$ cat config.mk
export PLATFORM = ihp-sg13g2
export DESIGN_NAME = reset_sequencer
export DESIGN_NICKNAME = d
export VERILOG_FILES = /design/src/rtl/reset_seq_pkg.sv /design/src/rtl/reset_sequencer_seq_counter.sv /design/src/rtl/reset_sequencer.sv
export SDC_FILE = /design/constraint.sdc
export NUM_CORES = 1
export LEC_CHECK = 0
export ABC_AREA = 0
export BUFFER_PORTS_ARGS = -buffer_cell sg13g2_buf_4
export CAP_MARGIN = 30
export CORE_MARGIN = 20
export CORE_UTILIZATION = 30
export DETAILED_ROUTE_END_ITERATION = 12
export GPL_TIMING_DRIVEN = 0
export PLACE_DENSITY = 0.49
export SYNTH_ARGS = -nofsm -noshare
export SYNTH_HDL_FRONTEND = slang
export SYNTH_HIERARCHICAL = 1
export SYNTH_SLANG_ARGS = --single-unit
$ cat constraint.sdc
create_clock -name clk -period 1.5 [get_ports clk]
set_input_delay 0.15 -clock clk [delete_from_list [all_inputs] [get_ports clk]]
set_output_delay 0.15 -clock clk [all_outputs]
set_load 0.01 [all_outputs]
$ cat src/rtl/reset_seq_pkg.sv
// Shared constants for the staged reset sequencer: state encoding and widths.
package reset_seq_pkg;

    localparam int unsigned STATE_W = 3;

    localparam logic [STATE_W-1:0] ASSERT   = 3'd0;
    localparam logic [STATE_W-1:0] WAIT_ACK = 3'd1;
    localparam logic [STATE_W-1:0] GAP      = 3'd2;
    localparam logic [STATE_W-1:0] RUN      = 3'd3;

endpackage

$ cat src/rtl/reset_sequencer_seq_counter.sv
// Enable-qualified up counter with synchronous clear and terminal compare,
// shared by the hold, gap and acknowledge-timeout phases.
module seq_counter #(
    parameter int unsigned WIDTH = 8
) (
    input  logic             clk,
    input  logic             rst,
    input  logic             en,
    input  logic             clr,
    input  logic [WIDTH-1:0] term,
    output logic             hit_c
);

    logic [WIDTH-1:0] count;

    always_ff @(posedge clk) begin
        if (rst) begin
            count <= '0;
        end else if (en) begin
            if (clr) begin
                count <= '0;
            end else begin
                count <= count + WIDTH'(1);
            end
        end
    end

    assign hit_c = (count == term);

endmodule

$ cat src/rtl/reset_sequencer.sv
// Staged reset release: hold all domains, then release them in index order,
// waiting for each domain's acknowledge (with timeout) before the next.
module reset_sequencer
    import reset_seq_pkg::*;
#(
    parameter int unsigned NUM_DOMAINS = 3,
    parameter int unsigned HOLD_CYCLES = 16,
    parameter int unsigned GAP_CYCLES  = 4,
    parameter int unsigned ACK_TIMEOUT = 255,
    parameter int unsigned CNT_WIDTH   = 8
) (
    input  logic                   clk,
    input  logic                   sync_reset,
    input  logic                   clk_enable,
    input  logic                   soft_reset_req,
    input  logic [NUM_DOMAINS-1:0] done_ack,
    output logic [NUM_DOMAINS-1:0] domain_reset,
    output logic                   seq_done,
    output logic                   timeout_err,
    output logic [STATE_W-1:0]     seq_state
);

    localparam int unsigned IDX_W   = (NUM_DOMAINS > 1) ? $clog2(NUM_DOMAINS) : 1;
    localparam int unsigned ACK_EXT = 1 << IDX_W;

    logic [STATE_W-1:0]     state, state_nxt;
    logic [IDX_W-1:0]       idx, idx_nxt;
    logic [NUM_DOMAINS-1:0] dr_nxt;
    logic                   done_nxt;
    logic                   terr_nxt;
    logic                   cnt_clr_c;
    logic [CNT_WIDTH-1:0]   cnt_term_c;
    logic                   cnt_hit_c;
    logic [ACK_EXT-1:0]     ack_ext;
    logic                   ack_c;
    logic                   last_c;

    // Zero-extend so every idx value selects a defined bit.
    assign ack_ext = ACK_EXT'(done_ack);
    assign ack_c   = ack_ext[idx];
    assign last_c  = (idx == IDX_W'(NUM_DOMAINS - 1));

    seq_counter #(
        .WIDTH (CNT_WIDTH)
    ) u_cnt (
        .clk   (clk),
        .rst   (sync_reset),
        .en    (clk_enable),
        .clr   (cnt_clr_c),
        .term  (cnt_term_c),
        .hit_c (cnt_hit_c)
    );

    always_comb begin
        state_nxt  = state;
        idx_nxt    = idx;
        dr_nxt     = domain_reset;
        done_nxt   = seq_done;
        terr_nxt   = timeout_err;
        cnt_clr_c  = 1'b0;
        cnt_term_c = '0;
        case (state)
            ASSERT: begin
                cnt_term_c = CNT_WIDTH'(HOLD_CYCLES - 1);
                if (cnt_hit_c) begin
                    cnt_clr_c = 1'b1;
                    dr_nxt[0] = 1'b0;
                    state_nxt = WAIT_ACK;
                end
            end
            WAIT_ACK: begin
                cnt_term_c = CNT_WIDTH'(ACK_TIMEOUT - 1);
                // A coincident acknowledge wins over the timeout.
                if (ack_c || cnt_hit_c) begin
                    cnt_clr_c = 1'b1;
                    if (!ack_c) begin
                        terr_nxt = 1'b1;
                    end
                    if (last_c) begin
                        state_nxt = RUN;
                        done_nxt  = 1'b1;
                    end else begin
                        state_nxt = GAP;
                    end
                end
            end
            GAP: begin
                cnt_term_c = CNT_WIDTH'(GAP_CYCLES - 1);
                if (cnt_hit_c) begin
                    cnt_clr_c = 1'b1;
                    idx_nxt   = idx + IDX_W'(1);
                    dr_nxt    = domain_reset & ~(NUM_DOMAINS'(1) << idx_nxt);
                    state_nxt = WAIT_ACK;
                end
            end
            RUN: begin
                cnt_clr_c = 1'b1;
                dr_nxt    = '0;
                done_nxt  = 1'b1;
                if (soft_reset_req) begin
                    dr_nxt    = '1;
                    done_nxt  = 1'b0;
                    terr_nxt  = 1'b0;
                    idx_nxt   = '0;
                    state_nxt = ASSERT;
                end
            end
            default: begin
                cnt_clr_c = 1'b1;
                dr_nxt    = '1;
                done_nxt  = 1'b0;
                idx_nxt   = '0;
                state_nxt = ASSERT;
            end
        endcase
    end

    always_ff @(posedge clk) begin
        if (sync_reset) begin
            state        <= ASSERT;
            idx          <= '0;
            domain_reset <= '1;
            seq_done     <= 1'b0;
            timeout_err  <= 1'b0;
        end else if (clk_enable) begin
            state        <= state_nxt;
            idx          <= idx_nxt;
            domain_reset <= dr_nxt;
            seq_done     <= done_nxt;
            timeout_err  <= terr_nxt;
        end
    end

    assign seq_state = state;

endmodule

==> PnR_summary.wiki, run 1 <==
{| class="wikitable"
! Metric !! Value
|-
| Outcome || finished, final reports clean
|-
| WL Metal4 || 32 um
|-
| Number of max-slew violations in the final report || 0
|-
| Crit path capture type || register
|-
| Metal2 Wirelength || ~1800 um
|-
| Final global-route overflow total || 0
|-
| Buffer depth of the longest clock path || 2
|-
| Hold path start || sync_reset
|-
| Max-fanout violation count || 0
|-
| Antenna diode count || 0
|-
| Detailed-router iteration count before antenna repair || 4
|-
| TritonCTS Buffers || 5
|-
| Fin crit period || roughly 1400 ps
|-
| Number of antenna violations at the first check in global routing || 0
|-
| Metal3 WL || around 1500 um
|-
| Hold buffer count at cts || 0
|-
| Unrepaired setup endpoints after global routing || true
|-
| Wire length of the first global-routing pass || 5490 um
|-
| Die H || 118 um
|-
| Worst IR drop on VDD || 0.00272 V
|-
| First DRT Iteration DRCs || 76
|-
| Synthesis-to-layout area growth || 29.9%
|-
| Number of distinct standard cells referenced by the synthesized netlist || 23
|-
| Area of the multi-input gates || 913 um^2
|-
| Top Metal Used || Metal4
|-
| Netlist Area Pre-Place || 1840 um^2
|-
| Maximum number of pins on one net before global-route repair || 9
|-
| Number of tapcells || 0
|-
| Critical path required time || between 1500 and 2000 ps
|-
| Worst path arrival time || 1480 ps
|-
| Worst Path Max Fanout || 8
|-
| TritonCTS clock tree || built
|-
| Type of the worst min-delay path || in -> reg
|-
| Worst Setup Path Type || reg -> reg
|-
| Clock sink total || 17
|-
| Clock slew seen by the registers of the worst setup and hold paths || 40 ps
|-
| HPWL after detailed placement || 2460 um
|-
| Final hold violation count || 0
|-
| Number of global-route vias before repair || slightly above 900
|-
| Post-synthesis share of cell area spent on xor and xnor gates || 0.0949
|-
| Clock root buffer master || buf_4
|-
| Final Core Density || 0.427
|-
| Startpoint of the lowest-slack register-to-register path || seq_state[0]$_SDFFE_PP0P_
|-
| Average wire per standard cell || 19.1 um
|-
| Total via count after detailed routing || about 920
|-
| Final clock skew || 1.37 ps
|-
| Dominant combinational cell family by area after synthesis || simple AND/OR/NAND/NOR gates
|-
| Core region area || 5580 um^2
|-
| Mean cell area of the mapped netlist || 15.3 um^2
|-
| Number of placement rows || 19
|-
| Final number of setup-violating endpoints || 0
|-
| Top Ports || 15
|-
| Ratio of routed vias to standard cells || 5.32
|-
| Fraction of the cycle the final worst path needs || 0.945
|-
| Commonest cells after routing, fill and taps aside || 20 x buf_4, 17 x tiehi, 16 x buf_1
|-
| Total of max-cap violations || 0
|-
| Total Nets Final || 178
|-
| Number of cells after detailed placement || 153
|-
| Simple-Gate Fraction of Synth Area || 0.229
|-
| Post-route antenna net violation count || 0
|-
| Total of flip-flops plus latches after synthesis || 17
|-
| Synthesized netlist cell count || 120
|-
| CP Launch Type || register
|-
| Post-synthesis compound-gate area fraction || 0.144
|-
| Initial Util || 0.329
|-
| Die outline area || 14000 um^2
|-
| Post-detailed-routing wire length || 3290 um
|-
| Die Wd || 118 um
|-
| Leakage || 208 nW
|-
| H-Tree Depth || 2
|-
| Final Instance Area || between 2000 and 2500 um^2
|-
| Post-detailed-placement cell area || around 2200 um^2
|-
| Worst-margin pin slew || a little under 300 ps
|-
| Share of synthesized area spent on multiplexers || 0.0198
|-
| Fraction of layout cells with a size suffix above 1 || 0.163
|-
| Number of DRC violations after detailed routing || 0
|-
| Power per cell area || 371 nW/um^2
|-
| Routability Congestion || 0.485
|-
| PortBufs || 13
|-
| Leading cell type in the layout, fill and taps excluded || buf_4
|-
| Max transition margin || 0.882
|-
| Worst skew pair latency || approximately 180 ps
|-
| Seq. cell area || 836 um^2
|-
| Overall Global Routing Usage || 0.0354
|-
| Number of non-filler instances in the completed layout || between 150 and 200
|-
| Filler cell count || 359
|-
| Share of synthesized area occupied by flip-flops and latches || 0.454
|-
| Total number of yosys warnings || 4
|-
| Launching element of the worst setup path || seq_state[0]$_SDFFE_PP0P_
|-
| FMAX || 706 MHz
|}
[per-layer routing]
metal	GRT usage	up-vias
Metal3	0.0581	11
Metal5	0	-
Metal2	0.0873	391
Metal1	-	513
Metal4	0	0
[power breakdown]
group          internal (mW)  switching (mW)  total (mW)
logic                 0.0160          0.0185      0.0345
registers              0.607         0.00454       0.612
clock network          0.128           0.111       0.240
[worst paths after layout]
kind | cells after the start | slack (ps) | end
setup / recovery | 10 | 80 | domain_reset[1]$_SDFFE_PP1P_
hold / removal | 2 | 110 | idx[0]$_SDFFE_PP0P_
hold reg to reg | 2 | 280 | timeout_err$_SDFFE_PP0P_
setup reg to reg | 10 | 80 | domain_reset[1]$_SDFFE_PP1P_
[repair_timing]
action                                  4_1_cts  5_1_grt
pin swaps                                     4        8
setup buffers                                 3        9
gates resized for setup                       4        8
endpoints found under the setup margin       13       13
[registers in the layout, indices dropped and copies added (netlist names)]
name	flops
seq_state	2
u_cnt/count	8
idx	2
seq_done	1
domain_reset	3
timeout_err	1
[logic make-up (layout without fill, tap and decap cells)]
| kind of cell | Yosys count | in the layout |
|---|---|---|
| buffers and inverters | 13 | 50 |
| multiplexers | 2 | 2 |
| AO/OA/AOI/OAI | 27 | 27 |
| AND/OR/NAND/NOR | 46 | 46 |
| XOR/XNOR | 12 | 12 |
| other | 3 | 18 |
| flip-flops | 17 | 17 |
[critical path, cell delays in order, from the launching register on]
cell and delay (ps):
dfrbpq_2 200, buf_2 90, buf_4 110, nand2_1 70, xnor2_1 80, nand4_1 140
nor2_2 120, mux2_1 120, nand3_1 150, o21ai_1 130, nand2b_1 90
[synth_stat cells]
| cell type | count | area share |
|---|---|---|
| mux2_1 | 2 | 0.020 |
| dfrbpq_1 | 17 | 0.45 |
| buf_4 | 1 | 0.0079 |
| nand2b_1 | 5 | 0.025 |
| or2_1 | 1 | 0.0049 |
| nand4_1 | 7 | 0.042 |
| buf_1 | 3 | 0.012 |
| xnor2_1 | 10 | 0.079 |
| a21oi_1 | 8 | 0.040 |
| nor3_1 | 3 | 0.015 |
| and2_1 | 3 | 0.015 |
| a221oi_1 | 3 | 0.024 |
| a21o_1 | 1 | 0.0069 |
| nor2b_1 | 3 | 0.015 |
| nand2_1 | 7 | 0.028 |
| nand3_1 | 4 | 0.020 |
| nor2_1 | 8 | 0.032 |
| o21ai_1 | 15 | 0.074 |
| inv_1 | 9 | 0.027 |
| or3_1 | 5 | 0.035 |
| xor2_1 | 2 | 0.016 |
| tiehi | 2 | 0.0079 |
| tielo | 1 | 0.0040 |
[through the flow]
stage                     total power, mW  setup TNS [ps]  hold WS (ps)  setup slack (ps)
final                               0.886               0           109              82.6
after global routing                0.920            -201          97.9             -48.0
after CTS                           0.896               0          99.5              2.07
after detailed placement            0.653           -2180           280              -190
after global placement              0.652           -1360           280              -129
after floorplan                     0.636               0           203               105
[layout make-up]
| cell class | instances | area share |
|---|---|---|
| tie cells | 18 | 0.0548 |
| multi-input cells | 87 | 0.383 |
| clock inverters | 3 | 0.00684 |
| inverters | 9 | 0.0213 |
| clock buffers | 5 | 0.0304 |
| repair buffers | 30 | 0.141 |
| plain buffers | 3 | 0.0129 |
| flip-flops and latches | 17 | 0.351 |
Note: power is estimated with default switching activity, not from simulation.
==> run 2: changes to the inputs <==
--- a/config.mk
+++ b/config.mk
@@ -6,13 +6,13 @@
 export NUM_CORES = 1
 export LEC_CHECK = 0
 export ABC_AREA = 0
-export BUFFER_PORTS_ARGS = -buffer_cell sg13g2_buf_4
 export CAP_MARGIN = 30
 export CORE_MARGIN = 20
 export CORE_UTILIZATION = 30
 export DETAILED_ROUTE_END_ITERATION = 12
+export DONT_BUFFER_PORTS = 1
 export GPL_TIMING_DRIVEN = 0
-export PLACE_DENSITY = 0.49
+export PLACE_DENSITY = 0.46
 export SYNTH_ARGS = -nofsm -noshare
 export SYNTH_HDL_FRONTEND = slang
 export SYNTH_HIERARCHICAL = 1
==> run 2 against run 1 <==
Against the previous run: cell count is 10% lower; critical path depth is 1 higher; cell area is 9.0% lower; routed wire length is 0.46% lower; register-to-register slack worse by 40 ps; sequential share of layout area is 3.5 points higher; largest cell class unchanged; highest routed layer is now Metal5.
==> PnR_summary.wiki, run 2 (same netlist as run 1, synthesis figures left out) <==
{| class="wikitable"
! Metric !! Value
|-
| Ratio of routed vias to standard cells || 5.70
|-
| Number of antenna violations at the first check in global routing || 0
|-
| Final hold violation count || 0
|-
| Antenna diode count || 0
|-
| Worst Setup Path Type || reg -> reg
|-
| Leakage || around 220 nW
|-
| Number of non-filler instances in the completed layout || 154
|-
| Initial Util || 0.329
|-
| Die outline area || roughly 14000 um^2
|-
| First DRT Iteration DRCs || between 80 and 90
|-
| Max-fanout violation count || 0
|-
| TritonCTS clock tree || built
|-
| Total of max-cap violations || 0
|-
| Average wire per standard cell || 21.3 um
|-
| Die Wd || 118 um
|-
| Post-route antenna net violation count || 0
|-
| Worst path arrival time || between 1500 and 2000 ps
|-
| Overall Global Routing Usage || 0.0357
|-
| Worst skew pair latency || 190 ps
|-
| Die H || 118 um
|-
| Final Instance Area || 2170 um^2
|-
| Clock slew seen by the registers of the worst setup and hold paths || 40 ps
|-
| CP Launch Type || register
|-
| H-Tree Depth || 2
|-
| Fraction of the cycle the final worst path needs || 0.973
|-
| Detailed-router iteration count before antenna repair || 4
|-
| Number of cells after detailed placement || 138
|-
| Top Ports || 15
|-
| Max transition margin || 0.887
|-
| Crit path capture type || register
|-
| Post-detailed-routing wire length || 3280 um
|-
| Core region area || ~5600 um^2
|-
| Fraction of layout cells with a size suffix above 1 || 0.110
|-
| Worst-margin pin slew || between 200 and 300 ps
|-
| Leading cell type in the layout, fill and taps excluded || tiehi
|-
| Type of the worst min-delay path || in -> reg
|-
| Clock root buffer master || buf_4
|-
| Critical path required time || 1570 ps
|-
| Maximum number of pins on one net before global-route repair || 14
|-
| Outcome || finished, final reports clean
|-
| PortBufs || 0
|-
| TritonCTS Buffers || 5
|-
| Number of DRC violations after detailed routing || 0
|-
| Register ranked first by flip-flop count || u_cnt/count
|-
| Buffer depth of the longest clock path || 2
|-
| Power per cell area || 402 nW/um^2
|-
| Post-detailed-placement cell area || 1970 um^2
|-
| Hold buffer count at cts || 0
|-
| WL Metal4 || 71 um
|-
| Final clock skew || 2.50 ps
|-
| Biggest regs || u_cnt/count: 8 flops, domain_reset: 3 flops
|-
| Fin crit period || 1460 ps
|-
| HPWL after detailed placement || 2430 um
|-
| Worst Path Max Fanout || 8
|-
| Metal3 WL || 1520 um
|-
| Number of max-slew violations in the final report || 0
|-
| Final number of setup-violating endpoints || 0
|-
| Commonest cells after routing, fill and taps aside || 17 x tiehi, 15 x o21ai_1, 15 x dfrbpq_1
|-
| Number of placement rows || 19
|-
| Routability Congestion || 0.488
|-
| Total power || 0.872 mW
|-
| Clock sink total || 17
|-
| Top Metal Used || Metal5
|-
| Unrepaired setup endpoints after global routing || true
|-
| Number of global-route vias before repair || 883
|-
| Number of tapcells || 0
|-
| Total Neg Setup Slack || 0 ps
|-
| Wire length of the first global-routing pass || 5460 um
|-
| Total via count after detailed routing || 878
|-
| FMAX || roughly 680 MHz
|-
| Metal2 Wirelength || approximately 1700 um
|-
| Final global-route overflow total || 0
|-
| Worst IR drop on VDD || approximately 0.0023 V
|-
| Total Nets Final || 160
|-
| Largest register FFs || 8
|-
| Synthesis-to-layout area growth || 18.3%
|-
| Worst reg2reg setup slack || 40 ps
|-
| Worst Hold Margin || 14.1 ps
|}
## run 2: changes by cell type in the layout (fill, tap and decap cells not counted), sizes merged
cell / before / now
buf: 38 / 20
## run 2: where the power goes
part           total, mW  internal, mW  switching (mW)
combinational     0.0212       0.00827          0.0129
clock              0.239         0.128           0.110
sequential         0.612         0.608         0.00452
total              0.872         0.744           0.128
## run 2: what timing repair did
item	in CTS	in global routing
setup buffers	4	5
resized for setup	7	7
pin swaps	4	8
endpoints found under the setup margin	17	13
## run 2: worst paths after layout
kind	to	startpoint	depth (start not counted)
worst max-delay path	domain_reset[2]$_SDFFE_PP1P_	seq_state[0]$_SDFFE_PP0P_	11
worst min register to register	timeout_err$_SDFFE_PP0P_	timeout_err$_SDFFE_PP0P_	2
worst min-delay path	idx[1]$_SDFFE_PP0P_	sync_reset	1
worst max register to register	domain_reset[2]$_SDFFE_PP1P_	seq_state[0]$_SDFFE_PP0P_	11
## run 2: metrics by stage
stage	utilization	setup slack, ps
floorplan	-	105
global placement	0.348	-176
detailed placement	0.352	-261
CTS	0.377	5.58
global route	0.389	-74.8
finish	0.389	39.9
## run 2: area by class of cell
type                    instances  area, um^2
clock buffers                   5        72.6
tie cells                      18         131
fillers                       365        3410
inverters                       9        54.4
plain buffers                   3        30.8
flip-flops and latches         17         836
repair buffers                 12         118
clock inverters                 3        16.3
multi-input cells              87         913
## run 2: worst max-delay path: stages (launching register included)
cell and delay (ps):
dfrbpq_2 230, buf_2 110, buf_4 110, nand2_1 70, xnor2_1 80, nand4_1 150, nor2_2 140, mux2_1 130
nand3_1 70, buf_4 100, o21ai_1 80, nand2b_1 90
## run 2: per-layer routing
metal	vias to the layer above	track usage
Metal1	478	-
Metal2	378	0.0883
Metal3	20	0.0583
Metal4	2	0
Metal5	-	0
==> run 3: changes to the inputs <==
--- a/config.mk
+++ b/config.mk
@@ -15,5 +15,4 @@
 export PLACE_DENSITY = 0.46
 export SYNTH_ARGS = -nofsm -noshare
 export SYNTH_HDL_FRONTEND = slang
-export SYNTH_HIERARCHICAL = 1
 export SYNTH_SLANG_ARGS = --single-unit
==> run 3 against run 2 <==
Against the previous run: total power up 4.9%; hold slack improved by 95 ps; fmax increased by 7.3%; global-route usage grew 0.093 points; critical path depth fell by 3; clock skew up 3.3 ps; clock power up 3%; highest routed layer is now Metal4.
==> PnR_summary.wiki, run 3 <==
{| class="wikitable"
! Metric !! Value
|-
| Number of DRC violations after detailed routing || 0
|-
| TritonCTS Buffers || 5
|-
| Die Wd || 120 um
|-
| Max-fanout violation count || 0
|-
| Number of placement rows || 20
|-
| Overall Global Routing Usage || 0.0367
|-
| Worst-margin pin slew || roughly 240 ps
|-
| Share of synthesized area occupied by flip-flops and latches || 0.432
|-
| Number of global-route vias before repair || 907
|-
| Clock root buffer master || buf_4
|-
| Outcome || finished, final reports clean
|-
| Number of max-slew violations in the final report || 0
|-
| Final Instance Area || 2220 um^2
|-
| Leading cell type in the layout, fill and taps excluded || tiehi
|-
| Worst reg2reg setup slack || 140 ps
|-
| Max transition margin || 0.906
|-
| Worst Setup Path Type || reg -> reg
|-
| Clock power frac || 0.268
|-
| Startpoint of the lowest-slack register-to-register path || seq_state[1]$_SDFFE_PP0P_
|-
| Register ranked first by flip-flop count || u_cnt.count
|-
| Type of the worst min-delay path || in -> reg
|-
| Detailed-router iteration count before antenna repair || 4
|-
| Antenna diode count || 0
|-
| Die H || 120 um
|-
| Post-detailed-placement cell area || 2060 um^2
|-
| Synthesized netlist cell count || around 120
|-
| Combinational group share of total power || 0.050
|-
| HPWL after detailed placement || around 2700 um
|-
| Commonest cells after routing, fill and taps aside || 17 x tiehi, 16 x dfrbpq_1, 11 x nand2_1, 11 x nor3_1
|-
| Worst Path Max Fanout || 8
|-
| Maximum number of pins on one net before global-route repair || 9
|-
| Clock sink total || 17
|-
| Cell internal power dissipation || 0.759 mW
|-
| Clock slew seen by the registers of the worst setup and hold paths || 40 ps
|-
| Dominant combinational cell family by area after synthesis || simple AND/OR/NAND/NOR gates
|-
| Die outline area || between 10000 and 15000 um^2
|-
| Wire length of the first global-routing pass || 5580 um
|-
| Final clock skew || 5.81 ps
|-
| Total via count after detailed routing || roughly 920
|-
| Post-route antenna net violation count || 0
|-
| Biggest regs || u_cnt.count: 8 flops, domain_reset: 3 flops
|-
| Final hold violation count || 0
|-
| Largest register FFs || 8
|-
| Fraction of layout cells with a size suffix above 1 || 0.146
|-
| Hold Path Stages || 3
|-
| Buffer depth of the longest clock path || 2
|-
| Net switching power of the design || between 0.15 and 0.2 mW
|-
| Ratio of routed vias to standard cells || 6.09
|-
| Yosys top cell area share || 0.432
|-
| Total Nets Final || 157
|-
| Number of tapcells || 0
|-
| Crit path capture type || register
|-
| Unrepaired setup endpoints after global routing || false
|-
| Average wire per standard cell || 24.4 um
|-
| Number of antenna violations at the first check in global routing || 0
|-
| Critical path required time || 1550 ps
|-
| Final global-route overflow total || 0
|-
| H-Tree Depth || 2
|-
| Fin crit period || 1360 ps
|-
| Routability Congestion || 0.463
|-
| Filler cell count || 401
|-
| Mean cell area of the mapped netlist || between 15 and 20 um^2
|-
| Simple-Gate Fraction of Synth Area || 0.310
|-
| Worst R2R Path Depth || 8
|-
| Top cells by area in the synthesized netlist || dfrbpq_1 43%, nor3_1 5.2%, o21ai_1 4.7%
|-
| Sequential Power Share || 0.682
|-
| Power per cell area || between 400 and 500 nW/um^2
|-
| Core region area || about 6000 um^2
|-
| Most frequent cell after synthesis || dfrbpq_1
|-
| Worst path arrival time || 1410 ps
|-
| Total number of yosys warnings || 1
|-
| First DRT Iteration DRCs || 45
|-
| Netlist Area Pre-Place || 1930 um^2
|-
| Leakage || around 240 nW
|-
| TritonCTS clock tree || built
|-
| Total of max-cap violations || 0
|-
| Final number of setup-violating endpoints || 0
|-
| Top post-synthesis cells by count || 17 x dfrbpq_1, 11 x nand2_1, 11 x nor3_1
|-
| Initial Util || 0.320
|-
| Fraction of the cycle the final worst path needs || 0.907
|-
| PortBufs || 0
|-
| Post-synthesis cell type with the largest combined area || dfrbpq_1
|-
| Final Core Density || 0.368
|-
| Number of distinct standard cells referenced by the synthesized netlist || 34
|-
| Destination of the worst hold path || idx[0]$_SDFFE_PP0P_
|-
| Top Ports || 15
|-
| Hold path start || sync_reset
|-
| Post-synthesis share of cell area spent on xor and xnor gates || 0.0603
|-
| Post-detailed-routing wire length || 3680 um
|-
| Post-synthesis compound-gate area fraction || 0.112
|-
| Fraction of power spent switching nets || 0.171
|-
| Share of synthesized area spent on multiplexers || 0.0292
|-
| Worst skew pair latency || 190 ps
|-
| FMAX || 735 MHz
|-
| Worst IR drop on VDD || 0.00226 V
|-
| CP Launch Type || register
|-
| Synthesis-to-layout area growth || 15.1%
|-
| Total of flip-flops plus latches after synthesis || 17
|-
| Top flip-flop cell by instance count after synthesis || dfrbpq_1
|-
| Critical register-to-register path endpoint || seq_state[0]$_SDFFE_PP0P_
|}
run 3: final cells by class:
class                           count  area [um^2]  area share
Inverter                            8         49.0      0.0221
Sequential cell                    17          835       0.376
Buffer                              4         45.4      0.0205
Clock inverter                      3         16.3     0.00736
Tie cell                           18          131      0.0589
Multi-Input combinational cell     90          985       0.444
Timing Repair Buffer                6         83.5      0.0376
Clock buffer                        5         72.6      0.0327
run 3: logic make-up after synthesis:
logic type | after synthesis
other | 2
flip-flops | 17
AO/OA/AOI/OAI | 21
buffers and inverters | 12
multiplexers | 3
AND/OR/NAND/NOR | 58
XOR/XNOR | 8
run 3: worst max-delay path: stages, from the launching register on:
cell and delay, ps:
dfrbpq_1 210, buf_4 130, nand3b_1 80, o21ai_1 60, a221oi_1 210, buf_4 150
buf_4 110, o21ai_1 110, a221oi_1 150
run 3: how the worst max path moves through the flow:
stage | slack (ps) | endpoint | cells past startpoint | startpoint
CTS | 9 | seq_state[0]$_SDFFE_PP0P_ | 8 | seq_state[1]$_SDFFE_PP0P_
detailed placement | -50 | u_cnt.count[0]$_SDFFE_PP0P_ | 8 | seq_state[1]$_SDFFE_PP0P_
global placement | 180 | u_cnt.count[3]$_SDFFE_PP0P_ | 6 | seq_state[0]$_SDFFE_PP0P_
floorplan | 410 | seq_state[0]$_SDFFE_PP0P_ | 6 | seq_state[0]$_SDFFE_PP0P_
finish | 140 | seq_state[0]$_SDFFE_PP0P_ | 8 | seq_state[1]$_SDFFE_PP0P_
global route | 5 | u_cnt.count[0]$_SDFFE_PP0P_ | 9 | seq_state[1]$_SDFFE_PP0P_
run 3: timing repair:
item / 4_1_cts / 5_1_grt
hold buffers: 0 / 1
pin swaps: 1 / 1
setup buffers: 1 / 1
resized for setup: 2 / 3
setup endpoints to repair: 10 / 11
hold endpoints to repair: 0 / 1
run 3: metrics by stage:
| stage | std cells | TNS, ps | setup WS (ps) | power (mW) | hold WS, ps |
|---|---|---|---|---|---|
| floorplan | 137 | 0 | 410 | 0.662 | 203 |
| global placement | 137 | 0 | 184 | 0.671 | 213 |
| detailed placement | 140 | -389 | -48.5 | 0.673 | 213 |
| CTS | 149 | 0 | 8.50 | 0.925 | 9.19 |
| global route | 151 | 0 | 4.75 | 0.955 | 108 |
| finish | 151 | 0 | 139 | 0.915 | 109 |
run 3: per-layer routing:
metal / global-route usage / wire length, um / vias to the layer above
Metal5: 0 / 0 / -
Metal4: 0 / 133 / 0
Metal3: 0.0570 / 1500 / 27
Metal2: 0.0943 / 2050 / 409
Metal1: - / - / 483
run 3: power by group through the flow:
| stage | Combinational, mW | Clock, mW | Sequential [mW] |
|---|---|---|---|
| floorplan | 0.0347 | 0 | 0.627 |
| global route | 0.0515 | 0.280 | 0.624 |
| global placement | 0.0405 | 0 | 0.630 |
| CTS | 0.0431 | 0.259 | 0.623 |
| finish | 0.0458 | 0.245 | 0.624 |
| detailed placement | 0.0424 | 0 | 0.630 |
